[src/rtl/mem_bus_arbiter.sv]
// mem_bus_arbiter: shares one single-port synchronous-read memory between an
// instruction-fetch port (read-only) and a load/store port, and decodes one
// memory-mapped LED register on the load/store port.
// Each transaction takes IDLE -> ACCESS -> RESP. The ack is registered on the
// RESP edge, so it is visible in the cycle that follows RESP.
// Optional macro ARB_ROUND_ROBIN_EN: alternate the grant on simultaneous
// requests. When it is undefined, the data port always wins ties.
module mem_bus_arbiter #(
    parameter int                    ADDR_WIDTH = 32,
    parameter int                    MEM_AW     = 10,
    parameter logic [ADDR_WIDTH-1:0] LED_ADDR   = ADDR_WIDTH'(32'h0000_1000)
) (
    input  logic                  clk,
    input  logic                  rst,
    // instruction-fetch port
    input  logic                  i_req,
    input  logic [ADDR_WIDTH-1:0] i_addr,
    output logic                  i_ack,
    output logic [31:0]           i_rdata,
    // load/store port
    input  logic                  d_req,
    input  logic                  d_we,
    input  logic [ADDR_WIDTH-1:0] d_addr,
    input  logic [31:0]           d_wdata,
    input  logic [3:0]            d_wstrb,
    output logic                  d_ack,
    output logic [31:0]           d_rdata,
    // shared memory port
    output logic                  mem_en,
    output logic                  mem_we,
    output logic [MEM_AW-1:0]     mem_addr,
    output logic [31:0]           mem_wdata,
    output logic [3:0]            mem_wstrb,
    input  logic [31:0]           mem_rdata,
    // LED register
    output logic [7:0]            leds
);

    typedef enum logic [1:0] {
        S_IDLE   = 2'd0,
        S_ACCESS = 2'd1,
        S_RESP   = 2'd2
    } state_t;

    state_t              r_state;
    state_t              w_next_state;

    // Captured transaction; r_grant_d = 1 means the load/store port owns it.
    logic                r_grant_d;
    logic [MEM_AW-1:0]   r_addr;
    logic                r_we;
    logic [31:0]         r_wdata;
    logic [3:0]          r_wstrb;
    logic                r_led_hit;

    logic                r_i_ack;
    logic                r_d_ack;
    logic [31:0]         r_i_rdata;
    logic [31:0]         r_d_rdata;
    logic [7:0]          r_leds;

    logic                w_any_req;
    logic                w_pick_d;
    logic                w_mem_en;
    logic                w_mem_we;
    logic [3:0]          w_mem_wstrb;

    // Low byte-offset bits and bits above the memory range are don't-care
    // on the fetch path.
    logic                w_unused;
    assign w_unused = ^i_addr;

    assign w_any_req = i_req | d_req;

`ifdef ARB_ROUND_ROBIN_EN
    // Port that won the most recent arbitration; reset value favours I next.
    logic r_last_d;

    // On a tie, grant the port that did not win last time.
    always_comb begin
        w_pick_d = d_req;
        if (i_req && d_req)
            w_pick_d = ~r_last_d;
    end

    // Remember the winner at every IDLE -> ACCESS transition.
    always_ff @(posedge clk or posedge rst) begin
        if (rst)
            r_last_d <= 1'b1;
        else if (r_state == S_IDLE && w_any_req)
            r_last_d <= w_pick_d;
    end
`else
    // Fixed priority: data port wins every tie.
    always_comb begin
        w_pick_d = d_req;
    end
`endif

    // State register.
    always_ff @(posedge clk or posedge rst) begin
        if (rst)
            r_state <= S_IDLE;
        else
            r_state <= w_next_state;
    end

    // Next-state logic and memory-port strobes for the ACCESS cycle.
    always_comb begin
        w_next_state = r_state;
        w_mem_en     = 1'b0;
        w_mem_we     = 1'b0;
        w_mem_wstrb  = 4'b0000;
        case (r_state)
            S_IDLE: begin
                if (w_any_req)
                    w_next_state = S_ACCESS;
            end
            S_ACCESS: begin
                w_mem_en     = ~r_led_hit;
                w_mem_we     = r_we & ~r_led_hit;
                w_mem_wstrb  = (r_we & ~r_led_hit) ? r_wstrb : 4'b0000;
                w_next_state = S_RESP;
            end
            S_RESP: begin
                w_next_state = S_IDLE;
            end
            default: begin
                w_next_state = S_IDLE;
            end
        endcase
    end

    // Capture the winner and its request fields on the IDLE edge.
    always_ff @(posedge clk or posedge rst) begin
        if (rst) begin
            r_grant_d <= 1'b1;
            r_addr    <= '0;
            r_we      <= 1'b0;
            r_wdata   <= '0;
            r_wstrb   <= 4'b0000;
            r_led_hit <= 1'b0;
        end else if (r_state == S_IDLE && w_any_req) begin
            r_grant_d <= w_pick_d;
            r_addr    <= w_pick_d ? d_addr[MEM_AW+1:2] : i_addr[MEM_AW+1:2];
            r_we      <= w_pick_d & d_we;
            r_wdata   <= d_wdata;
            r_wstrb   <= w_pick_d ? d_wstrb : 4'b0000;
            r_led_hit <= w_pick_d && (d_addr == LED_ADDR);
        end
    end

    // LED register write lands on the ACCESS edge; only byte lane 0 matters.
    always_ff @(posedge clk or posedge rst) begin
        if (rst)
            r_leds <= 8'h00;
        else if (r_state == S_ACCESS && r_led_hit && r_we && r_wstrb[0])
            r_leds <= r_wdata[7:0];
    end

    // Register the one-cycle ack and the read data on the RESP edge.
    always_ff @(posedge clk or posedge rst) begin
        if (rst) begin
            r_i_ack   <= 1'b0;
            r_d_ack   <= 1'b0;
            r_i_rdata <= '0;
            r_d_rdata <= '0;
        end else begin
            r_i_ack <= (r_state == S_RESP) & ~r_grant_d;
            r_d_ack <= (r_state == S_RESP) &  r_grant_d;
            if (r_state == S_RESP) begin
                if (r_grant_d)
                    r_d_rdata <= r_led_hit ? {24'h000000, r_leds} : mem_rdata;
                else
                    r_i_rdata <= mem_rdata;
            end
        end
    end

    assign mem_en    = w_mem_en;
    assign mem_we    = w_mem_we;
    assign mem_wstrb = w_mem_wstrb;
    assign mem_addr  = r_addr;
    assign mem_wdata = r_wdata;

    assign i_ack     = r_i_ack;
    assign d_ack     = r_d_ack;
    assign i_rdata   = r_i_rdata;
    assign d_rdata   = r_d_rdata;
    assign leds      = r_leds;

endmodule

[config.mk]
export PLATFORM = asap7
export DESIGN_NAME = mem_bus_arbiter
export DESIGN_NICKNAME = d
export VERILOG_FILES = /design/src/rtl/mem_bus_arbiter.sv
export SDC_FILE = /design/constraint.sdc
export NUM_CORES = 1
export LEC_CHECK = 0
export BUFFER_PORTS_ARGS = -buffer_cell BUFx2_ASAP7_75t_R
export CORE_MARGIN = 1
export CORE_UTILIZATION = 38
export CORNER = WC
export DETAILED_ROUTE_END_ITERATION = 10
export PLACE_DENSITY = 0.71
export RECOVER_POWER = 25
export SYNTH_ARGS = -nofsm -noshare
export SYNTH_HDL_FRONTEND = slang
export SYNTH_SLANG_ARGS = --single-unit
[constraint.sdc]
# times in ps, capacitances in fF
create_clock -name clk -period 2140 [get_ports clk]
set_clock_uncertainty 10 [all_clocks]
set_input_delay 214 -clock clk [delete_from_list [all_inputs] [get_ports clk]]
set_output_delay 214 -clock clk [all_outputs]
set_load 5 [all_outputs]
==> summary.txt, run 1 <==
Timing
  • Max Fclk: 1150 MHz
  • Total negative slack: 0 ps
  • Fin crit period: 867 ps
  • Hold slack: 75.2 ps
  • Pin slew with the least headroom to its limit: 723 ps
  • Relative slew slack: -1.26
  • Hold Vio Cnt, Final: 0
  • Final Cycle Share: 0.405
  • Final setup fails: 0
  • Slew Viols, Final: 128
  • RSZ-0062 raised after global routing: no
  • Final worst setup slack: 1273 ps

Critical path
  • WP buf/inv: 3
  • R2R depth: 5
  • Critical path class: in -> async
  • Crit path DAT: 894 ps
  • Critical path capture point type: async pin
  • Crit path top cell by count: BUFx2
  • Worst R2R Setup Slack: 1533 ps
  • CP max FO: 71
  • Cells along the critical path: BUFx2, INVx1, BUFx2
  • CP peak stage delay: 322 ps
  • CP top delay family: buffers and inverters
  • Critical path required time: 2167 ps
  • Crit start category: primary input
  • Worst reg2reg path startpoint: r_state[1]
  • Crit path max-delay cell type: BUFx2
  • Worst r2r dst: mem_addr[1]

Power and ir drop
  • Pwr Density: 2750 nW/um^2
  • Leakage: 1090 nW
  • Worst VDD drop: 0.000740 V
  • Final Power: 0.309 mW

Placed design
  • Final GP Congestion: 0.569
  • Port bufs: 236
  • Placed cells: 1019
  • Pre-CTS WS: 1383 ps
  • DP Area: 107 sq um
  • Dpl hpwl: 1.44 mm

Floorplan
  • Die height: 16.9 um
  • Ports: 259
  • Core box area: 216 sq um
  • Die area: 285 sq um
  • Die width: 16.9 um
  • Num rows: 54
  • Initial core utilization: 0.390

Outcome
  • Failing checks: max-capacitance violations, max-slew violations
  • Status: finished with violations

CTS
  • H-tree Lvls: 4
  • CTS tree: built
  • Clock Root Buffer: BUFx4
  • Post-cts sizing count: 0
  • Post-CTS Setup Inserts: 0
  • Hold buffers post-CTS: 0
  • Max Root-Sink Buffers: 2
  • Clock transition at path regs: 24 ps
  • Clk Latency, worst-skew pair: 121 ps
  • TritonCTS buffer count: 17
  • CTS sink cnt: 125

Global routing
  • First-pass GRT wire length: 3.02 mm
  • Pin count of the biggest net entering global routing: 72
  • Vias in the first global route: 5932
  • Aggregate global-route resource usage: 0.0835
  • Global route overflow: 0

Routing
  • Drt pass-1 iters: 4
  • DR vias: 6267
  • Routed wire length: 1.97 mm
  • DR DRC count: 0
  • Routed Antenna Nets: 0
  • 1st-iter DRT viols: 128
  • WL M2: 719 um
  • WL/cell: 1.87 um
  • Number of vias per cell: 5.96
  • M3 wire len: 847 um
  • M4 WL: 293 um

Finish
  • Most common library cell in the layout ignoring fill and taps: BUFx2
  • Most frequent cells in the layout: BUFx2, INVx1, DFFASRHQNx1, TIEHIx1, OA21x2
  • Final Util: 0.520
  • Inserted Diodes: 0
  • Area Overhead vs Synth: 33.5%
  • Layout cell share with drive strength beyond 1: 0.490
  • Final non-filler cell total: 1051
  • Design area: 112 sq um
  • Fillcell total: 1219
  • Layout Nets: 1067

Min path
  • WHS Endpoint: mem_addr[5]
  • Cells on Worst Hold Path: 1
  • Worst hold start: mem_addr[5]
  • Worst hold path class: reg -> reg

Logic synthesis
  • Post-synthesis cell area: 84.1 sq um
  • YS warnings: 1
  • Synthesized area per cell: 0.144 sq um
  • Flops & latches, synth: 125
  • Asr flop ratio synth: 1.00
  • Sequential-to-total area share from yosys stat: 0.564
  • Mapped Cells: 583
  • Distinct cells, synth: 29
  • Main synth FF type: DFFASRHQNx1

Run
  • Max cap viols: 1
## Yosys cell counts (4+ instances only)
master,instances,area share
AOI21x1,11,0.015
NOR2x1,5,0.0052
OR4x1,5,0.0061
OA211x2,18,0.025
OA21x2,72,0.087
DFFASRHQNx1,125,0.56
AND3x1,25,0.026
AO21x2,28,0.034
BUFx6f,5,0.0087
AO32x1,7,0.0097
OR2x2,64,0.067
INVx2,4,0.0028
NAND2x1,27,0.028
BUFx2,23,0.020
BUFx3,7,0.0073
INVx1,138,0.072
## power by group
| part | leakage (nW) | switching [mW] | internal [mW] |
|---|---|---|---|
| Combinational | 685 | 0.0892 | 0.0617 |
| Clock | 99.5 | 0.0250 | 0.0314 |
| Sequential | 306 | 0.00985 | 0.0903 |
| Total | 1090 | 0.124 | 0.183 |
## worst max path at each step
| stage | startpoint | to | slack, ps | cells past startpoint |
|---|---|---|---|---|
| floorplan | rst | r_grant_d | 1156 | 1 |
| global placement | d_req | mem_addr[0] | 1382 | 5 |
| detailed placement | d_req | mem_addr[1] | 1383 | 5 |
| CTS | r_led_hit | mem_wstrb[3] | 1353 | 6 |
| global route | rst | r_grant_d | 1197 | 3 |
| finish | rst | r_grant_d | 1273 | 3 |
## area by class of cell
cell class	instances	area, sq um	area share
clock buffers	19	3.75	0.0334
clock inverters	13	1.52	0.0135
inverters	144	6.42	0.0572
multi-input cells	277	27.1	0.241
flip-flops and latches	125	47.4	0.422
well taps	108	3.15	0.0281
tie cells	125	5.47	0.0487
repair buffers	240	17.5	0.156
## per-layer routing
layer / track usage / vias up / part of all wire
M7: 0 / - / 0
M6: 0 / 2 / 0
M1: - / 2370 / -
M2: 0.179 / 3359 / 0.37
M3: 0.150 / 425 / 0.43
M5: 0.0330 / 2 / 0.053
M4: 0.0542 / 109 / 0.15
## registers in the layout, indices dropped and copies added, names as in the netlist, 2 cells and up
signal,count
d_rdata,32
mem_addr,10
leds,8
r_state,2
mem_wdata,32
r_wstrb,4
i_rdata,32
## cells by family after synthesis
kind of cell | Yosys count | share of synthesized area
AND/OR/NAND/NOR | 137 | 0.146
buffers and inverters | 180 | 0.114
flip-flops | 125 | 0.564
other | 1 | 0.000520
AO/OA/AOI/OAI | 140 | 0.176
No activity file was read; power rests on OpenSTA's default activity.
==> inputs of run 2 (changes only) <==
PLACE_DENSITY = 0.74   (was 0.71)
clock period = 771 ps   (was 2140 ps; I/O delays follow)
==> run 2 against run 1 <==
  * The run now ends clean
  * Power rose to 2.8 times the previous value
  * First-iteration DRC count fell by 6.3%
  * Clock power rose to 2.8 times the previous value
  * Sequential share of layout area fell by 2.2 points
  * Design area rose by 5.5%
  * Routed wire length rose by 3.6%
  * Worst setup slack got worse by 1000 ps
  * Critical path depth rose by 2
  * Worst hold slack got worse by 70 ps
  * Count of clock-buffer cells in the layout rose by 3
  * Largest cell class unchanged
==> summary.txt, run 2 (synthesis gave the netlist of run 1 again) <==
Outcome
  • Status: completed (was finished with violations)

Timing
  • Fin crit period: 536 ps
  • Relative slew slack: 0.0218 (was -1.26)
  • Pin slew with the least headroom to its limit: 313 ps (was 723 ps)
  • Final Cycle Share: 0.695
  • Hold Vio Cnt, Final: 0 (unchanged)
  • Max Fclk: 1870 MHz
  • Total negative slack: 0 ps (unchanged)
  • RSZ-0062 raised after global routing: no (unchanged)
  • Hold slack: 5.25 ps (was 75.2 ps)
  • Final setup fails: 0 (unchanged)
  • Slew Viols, Final: 0 (was 128)

Routing
  • WL M2: 720 um (was 719 um)
  • Top sig layer: M5
  • Routed Antenna Nets: 0 (unchanged)
  • Drt pass-1 iters: 4 (unchanged)
  • 1st-iter DRT viols: 120 (was 128)
  • WL/cell: 1.79 um (was 1.87 um)
  • Number of vias per cell: 5.97 (was 5.96)
  • M3 wire len: 927 um (was 847 um)
  • DR DRC count: 0 (unchanged)
  • Routed wire length: 2.04 mm (was 1.97 mm)
  • M4 WL: 307 um (was 293 um)
  • DR vias: 6786 (was 6267)

Global routing
  • Aggregate global-route resource usage: 0.0868 (was 0.0835)
  • Vias in the first global route: 6333 (was 5932)
  • Global route overflow: 0 (unchanged)
  • First-pass GRT wire length: 3.16 mm (was 3.02 mm)
  • Pin count of the biggest net entering global routing: 82 (was 72)

Critical path
  • Crit path DAT: 607 ps (was 894 ps)
  • Critical path required time: 842 ps (was 2167 ps)
  • CP top delay family: buffers and inverters (unchanged)
  • Critical path capture point type: flop (was async pin)
  • CP peak stage delay: 116 ps (was 322 ps)
  • CP max FO: 33 (was 71)
  • CP endpoint: d_rdata[7] (was r_grant_d)
  • Worst reg2reg path startpoint: r_state[0] (was r_state[1])
  • Cells along the critical path: INVx1, OR3x2, INVx3, OA211x2, AOI21x1 (was BUFx2, INVx1, BUFx2)
  • CP Launch Point: r_state[0] (was rst)
  • Cell count along the critical path: 5 (was 3)
  • Crit path max-delay cell type: OR3x2 (was BUFx2)
  • R2R depth: 5 (unchanged)
  • Critical path class: reg -> reg (was in -> async)
  • Worst R2R Setup Slack: 235 ps (was 1533 ps)
  • Crit start category: flop (was primary input)
  • WP buf/inv: 2 (was 3)
  • Worst r2r dst: d_rdata[7] (was mem_addr[1])

Power and ir drop
  • Pwr Density: 7300 nW/um^2 (was 2750 nW/um^2)
  • Leakage: 1180 nW (was 1090 nW)
  • Worst VDD drop: 0.00233 V (was 0.000740 V)

CTS
  • H-tree Lvls: 4 (unchanged)
  • Clock transition at path regs: 22 ps (was 24 ps)
  • Hold buffers post-CTS: 63 (was 0)
  • CTS tree: built (unchanged)
  • TritonCTS buffer count: 17 (unchanged)
  • Post-cts sizing count: 0 (unchanged)
  • Clock Root Buffer: BUFx4 (unchanged)
  • Post-CTS Setup Inserts: 0 (unchanged)
  • Max Root-Sink Buffers: 2 (unchanged)
  • Clk Latency, worst-skew pair: 122 ps (was 121 ps)
  • CTS sink cnt: 125 (unchanged)

Placed design
  • Dpl hpwl: 1.44 mm (about the same)
  • Port bufs: 236 (unchanged)
  • Final GP Congestion: 0.567 (was 0.569)

Finish
  • Most frequent cells in the layout: BUFx2, INVx1, DFFASRHQNx1, TIEHIx1, OA21x2 (unchanged)
  • Layout cell share with drive strength beyond 1: 0.533 (was 0.490)
  • Area Overhead vs Synth: 40.9% (was 33.5%)
  • Most common library cell in the layout ignoring fill and taps: BUFx2 (unchanged)
  • Fillcell total: 1135 (was 1219)
  • Inserted Diodes: 0 (unchanged)
  • Layout Nets: 1152 (was 1067)

Floorplan
  • Initial core utilization: 0.390 (unchanged)
  • Die width: 16.9 um (unchanged)
  • Num rows: 54 (unchanged)
  • Die area: 285 sq um (unchanged)
  • Core box area: 216 sq um (unchanged)
  • Die height: 16.9 um (unchanged)
  • Ports: 259 (unchanged)

Min path
  • Worst hold path class: in -> async (was reg -> reg)

Run
  • Max cap viols: 0 (was 1)
[run 2: cell types whose count changed in the layout (fill, tap and decap cells not counted), sizes merged]
cell     delta
BUF        +88
CKINVDC     -1
INV         -2
[run 2: worst reg2reg max path, stage delays in order (launching register included)]
cell and delay [ps]:
DFFASRHQNx1 108, INVx1 39, OR3x2 116, INVx3 109
OA211x2 95, AOI21x1 20
[run 2: power breakdown]
| part | total, mW | internal, mW | switching, mW |
|---|---|---|---|
| sequential | 0.278 | 0.250 | 0.0270 |
| clock | 0.160 | 0.0941 | 0.0653 |
| combinational | 0.428 | 0.177 | 0.250 |
| total | 0.865 | 0.521 | 0.342 |
[run 2: metal layers]
| layer | vias to the layer above | GRT usage |
|---|---|---|
| M2 | 3600 | 0.190 |
| M6 | 0 | 0 |
| M7 | - | 0 |
| M4 | 103 | 0.0524 |
| M1 | 2540 | - |
| M3 | 543 | 0.162 |
| M5 | 0 | 0.0257 |
[run 2: cell type report]
cell class | instances | area (sq um) | area share
sequential | 125 | 47.4 | 0.400
multi-input combinational | 277 | 27.1 | 0.229
timing repair buffer | 325 | 23.7 | 0.200
inverter | 144 | 6.47 | 0.0547
tie | 125 | 5.47 | 0.0462
clock buffer | 22 | 4.23 | 0.0357
tap | 108 | 3.15 | 0.0266
clock inverter | 10 | 0.948 | 0.00800
[run 2: worst min path at each step]
stage | end | startpoint | slack [ps]
finish | mem_wdata[21] | rst | 5
global route | r_wstrb[3] | d_wstrb[3] | 0.2
CTS | mem_addr[6] | i_addr[8] | 0.2
detailed placement | mem_addr[2] | mem_addr[2] | 74
global placement | mem_addr[7] | mem_addr[7] | 74
floorplan | mem_addr[0] | mem_addr[0] | 71
[run 2: through the flow]
| step | setup WS, ps | power (mW) | std cells | cell area [sq um] | util |
|---|---|---|---|---|---|
| 6_report | 235 | 0.865 | 1136 | 118 | 0.549 |
| 5_1_grt | 209 | 0.895 | 1136 | 118 | 0.549 |
| 4_1_cts | 234 | 0.867 | 1114 | 117 | 0.542 |
| 3_5_place_dp | 249 | 0.702 | 1019 | 107 | 0.497 |
| 3_3_place_gp | 251 | 0.699 | 1019 | 107 | 0.497 |
| 2_1_floorplan | 303 | 0.607 | 707 | 89.5 | - |
==> inputs of run 3 (changes only) <==
PLACE_DENSITY = 0.71   (was 0.74)
clock period = 540 ps   (was 771 ps; I/O delays follow)
==> run 3 against run 2 <==
  * Routed wire length increased by 5.9%
  * Power increased by 44%
  * Cell count increased by 6.6%
  * First-iteration DRC count decreased by 1.7%
  * Critical endpoint is now mem_wstrb[3]
  * The run now ends with max-slew violations unresolved
  * Sequential power increased by 43%
  * Clock power increased by 35%
  * Count of clock-buffer cells in the layout decreased by 2
  * Non-clock buffer count increased by 75
  * Flip-flop and latch count unchanged
  * Sequential share of layout area decreased by 1.7 points
==> summary.txt, run 3 (synthesis gave the netlist of run 1 again) <==
Timing
  • RSZ-0062 raised after global routing: no (unchanged)
  • Hold slack: 5.76 ps (was 5.25 ps)
  • Relative slew slack: -0.567 (was 0.0218)
  • Hold Vio Cnt, Final: 0 (unchanged)
  • Fin crit period: 505 ps
  • Total negative slack: 0 ps (unchanged)
  • Final setup fails: 0 (unchanged)
  • Pin slew with the least headroom to its limit: 501 ps (was 313 ps)
  • Max Fclk: 1980 MHz
  • Final Cycle Share: 0.935
  • Slew Viols, Final: 128 (was 0)

CTS
  • Post-CTS Setup Inserts: 0 (unchanged)
  • Clock transition at path regs: 22 ps (about the same)
  • Max Root-Sink Buffers: 2 (unchanged)
  • H-tree Lvls: 4 (unchanged)
  • Clk Latency, worst-skew pair: 121 ps (was 122 ps)
  • Clock Root Buffer: BUFx4 (unchanged)
  • TritonCTS buffer count: 17 (unchanged)
  • CTS sink cnt: 125 (unchanged)
  • CTS tree: built (unchanged)
  • Post-cts sizing count: 0 (unchanged)

Floorplan
  • Die height: 16.9 um (unchanged)
  • Core box area: 216 sq um (unchanged)
  • Num rows: 54 (unchanged)
  • Die width: 16.9 um (unchanged)
  • Initial core utilization: 0.390 (unchanged)
  • Ports: 259 (unchanged)
  • Die area: 285 sq um (unchanged)

Global routing
  • M2 GRT Util: 0.193 (was 0.190)
  • M4 usage: 0.0508 (was 0.0524)
  • Vias in the first global route: 6764 (was 6333)
  • GRT busiest layer: M2 (unchanged)
  • Global route overflow: 0 (unchanged)
  • First-pass GRT wire length: 3.31 mm (was 3.16 mm)
  • Grt M3 use: 0.176 (was 0.162)
  • Aggregate global-route resource usage: 0.0912 (was 0.0868)
  • Pin count of the biggest net entering global routing: 74 (was 82)

Routing
  • DR vias: 6994 (was 6786)
  • 1st-iter DRT viols: 118 (was 120)
  • Routed wire length: 2.16 mm (was 2.04 mm)
  • Routed Antenna Nets: 0 (unchanged)
  • Drt pass-1 iters: 3 (was 4)
  • WL/cell: 1.78 um (was 1.79 um)
  • Number of vias per cell: 5.78 (was 5.97)
  • DR DRC count: 0 (unchanged)

Min path
  • Worst hold path class: in -> reg (was in -> async)
  • Cells on Worst Hold Path: 5

Power and ir drop
  • Pwr Density: 10100 nW/um^2 (was 7300 nW/um^2)
  • Leakage: 1250 nW (was 1180 nW)
  • Worst VDD drop: 0.00331 V (was 0.00233 V)

Critical path
  • CP max FO: 17 (was 33)
  • Crit path max-delay cell type: DFFASRHQNx1 (was OR3x2)
  • CP top delay family: simple AND/OR/NAND/NOR gates (was buffers and inverters)
  • Critical path capture point type: primary output (was flop)
  • R2R depth: 7 (was 5)
  • Cells along the critical path: INVx4, OR3x1, OR2x2, NOR2x1, BUFx2 (was INVx1, OR3x2, INVx3, OA211x2, AOI21x1)
  • Crit path DAT: 441 ps (was 607 ps)
  • Crit start category: flop (unchanged)
  • Critical path class: reg -> out (was reg -> reg)
  • Critical path required time: 476 ps (was 842 ps)
  • Worst R2R Setup Slack: 45 ps (was 235 ps)
  • WP buf/inv: 2 (unchanged)
  • CP peak stage delay: 103 ps (was 116 ps)
  • Cell count along the critical path: 5 (unchanged)

Finish
  • Area occupied by multi-input gates: 27.1 sq um (unchanged)
  • Inserted Diodes: 0 (unchanged)
  • Area Overhead vs Synth: 47.0% (was 40.9%)
  • Most frequent cells in the layout: BUFx2, INVx1, DFFASRHQNx1, TIEHIx1, OA21x2 (unchanged)
  • Most common library cell in the layout ignoring fill and taps: BUFx2 (unchanged)
  • Storage element area: 47.4 sq um (unchanged)
  • Layout Nets: 1227 (was 1152)
  • Layout cell share with drive strength beyond 1: 0.565 (was 0.533)
  • Fillcell total: 1154 (was 1135)

Placed design
  • Port bufs: 236 (unchanged)
  • Dpl hpwl: 1.46 mm (was 1.44 mm)
  • Final GP Congestion: 0.554 (was 0.567)

Outcome
  • Status: finished with violations (was completed)
  • Failing checks: max-slew violations

Run
  • Max cap viols: 0 (unchanged)
-- run 3: layout make-up --
class                   instances  area share
clock buffers                  20      0.0309
flip-flops and latches        125       0.383
inverters                     144      0.0520
repair buffers                400       0.236
tie cells                     125      0.0442
well taps                     108      0.0255
clock inverters                12     0.00861
multi-input cells             277       0.219
-- run 3: path summary, 6_finish.rpt --
check	endpoint	start
hold reg to reg	d_rdata[7]	d_rdata[7]
min in group asynchronous	mem_wdata[18]	rst
hold / removal	mem_addr[7]	d_addr[9]
max in group asynchronous	d_rdata[29]	rst
setup / recovery	mem_wstrb[3]	r_led_hit
setup reg to reg	mem_addr[2]	r_state[1]
-- run 3: timing repair --
item,4_1_cts,5_1_grt
hold endpoints to repair,181,43
endpoints found under the setup margin,0,0
hold buffers,124,34
-- run 3: metrics by stage --
stage	util	instance area, sq um	setup slack [ps]	cells	power, mW
floorplan	-	89.5	94.6	707	0.866
global placement	0.497	107	99.6	1021	0.998
detailed placement	0.497	107	96.1	1021	1.00
CTS	0.562	121	26.5	1177	1.25
global route	0.573	124	11.6	1211	1.29
finish	0.573	124	35.3	1211	1.24
-- run 3: layer usage --
layer	part of all wire	up-vias	routed length, um
M2	0.35	3696	751
M1	-	2690	-
M5	0.042	0	91
M7	0	-	0
M4	0.14	109	296
M6	0	0	0
M3	0.47	499	1020
-- run 3: report_power, final --
part	total, mW	internal, mW	leakage (nW)	switching, mW
sequential	0.397	0.358	306	0.0392
clock	0.216	0.123	95.4	0.0926
combinational	0.632	0.267	847	0.364
total	1.24	0.748	1250	0.496
-- run 3: worst min-delay path: stages --
cell and delay [ps]:
BUFx2 25, INVx1 11, OA211x2 35, BUFx2 25, AOI21x1 10
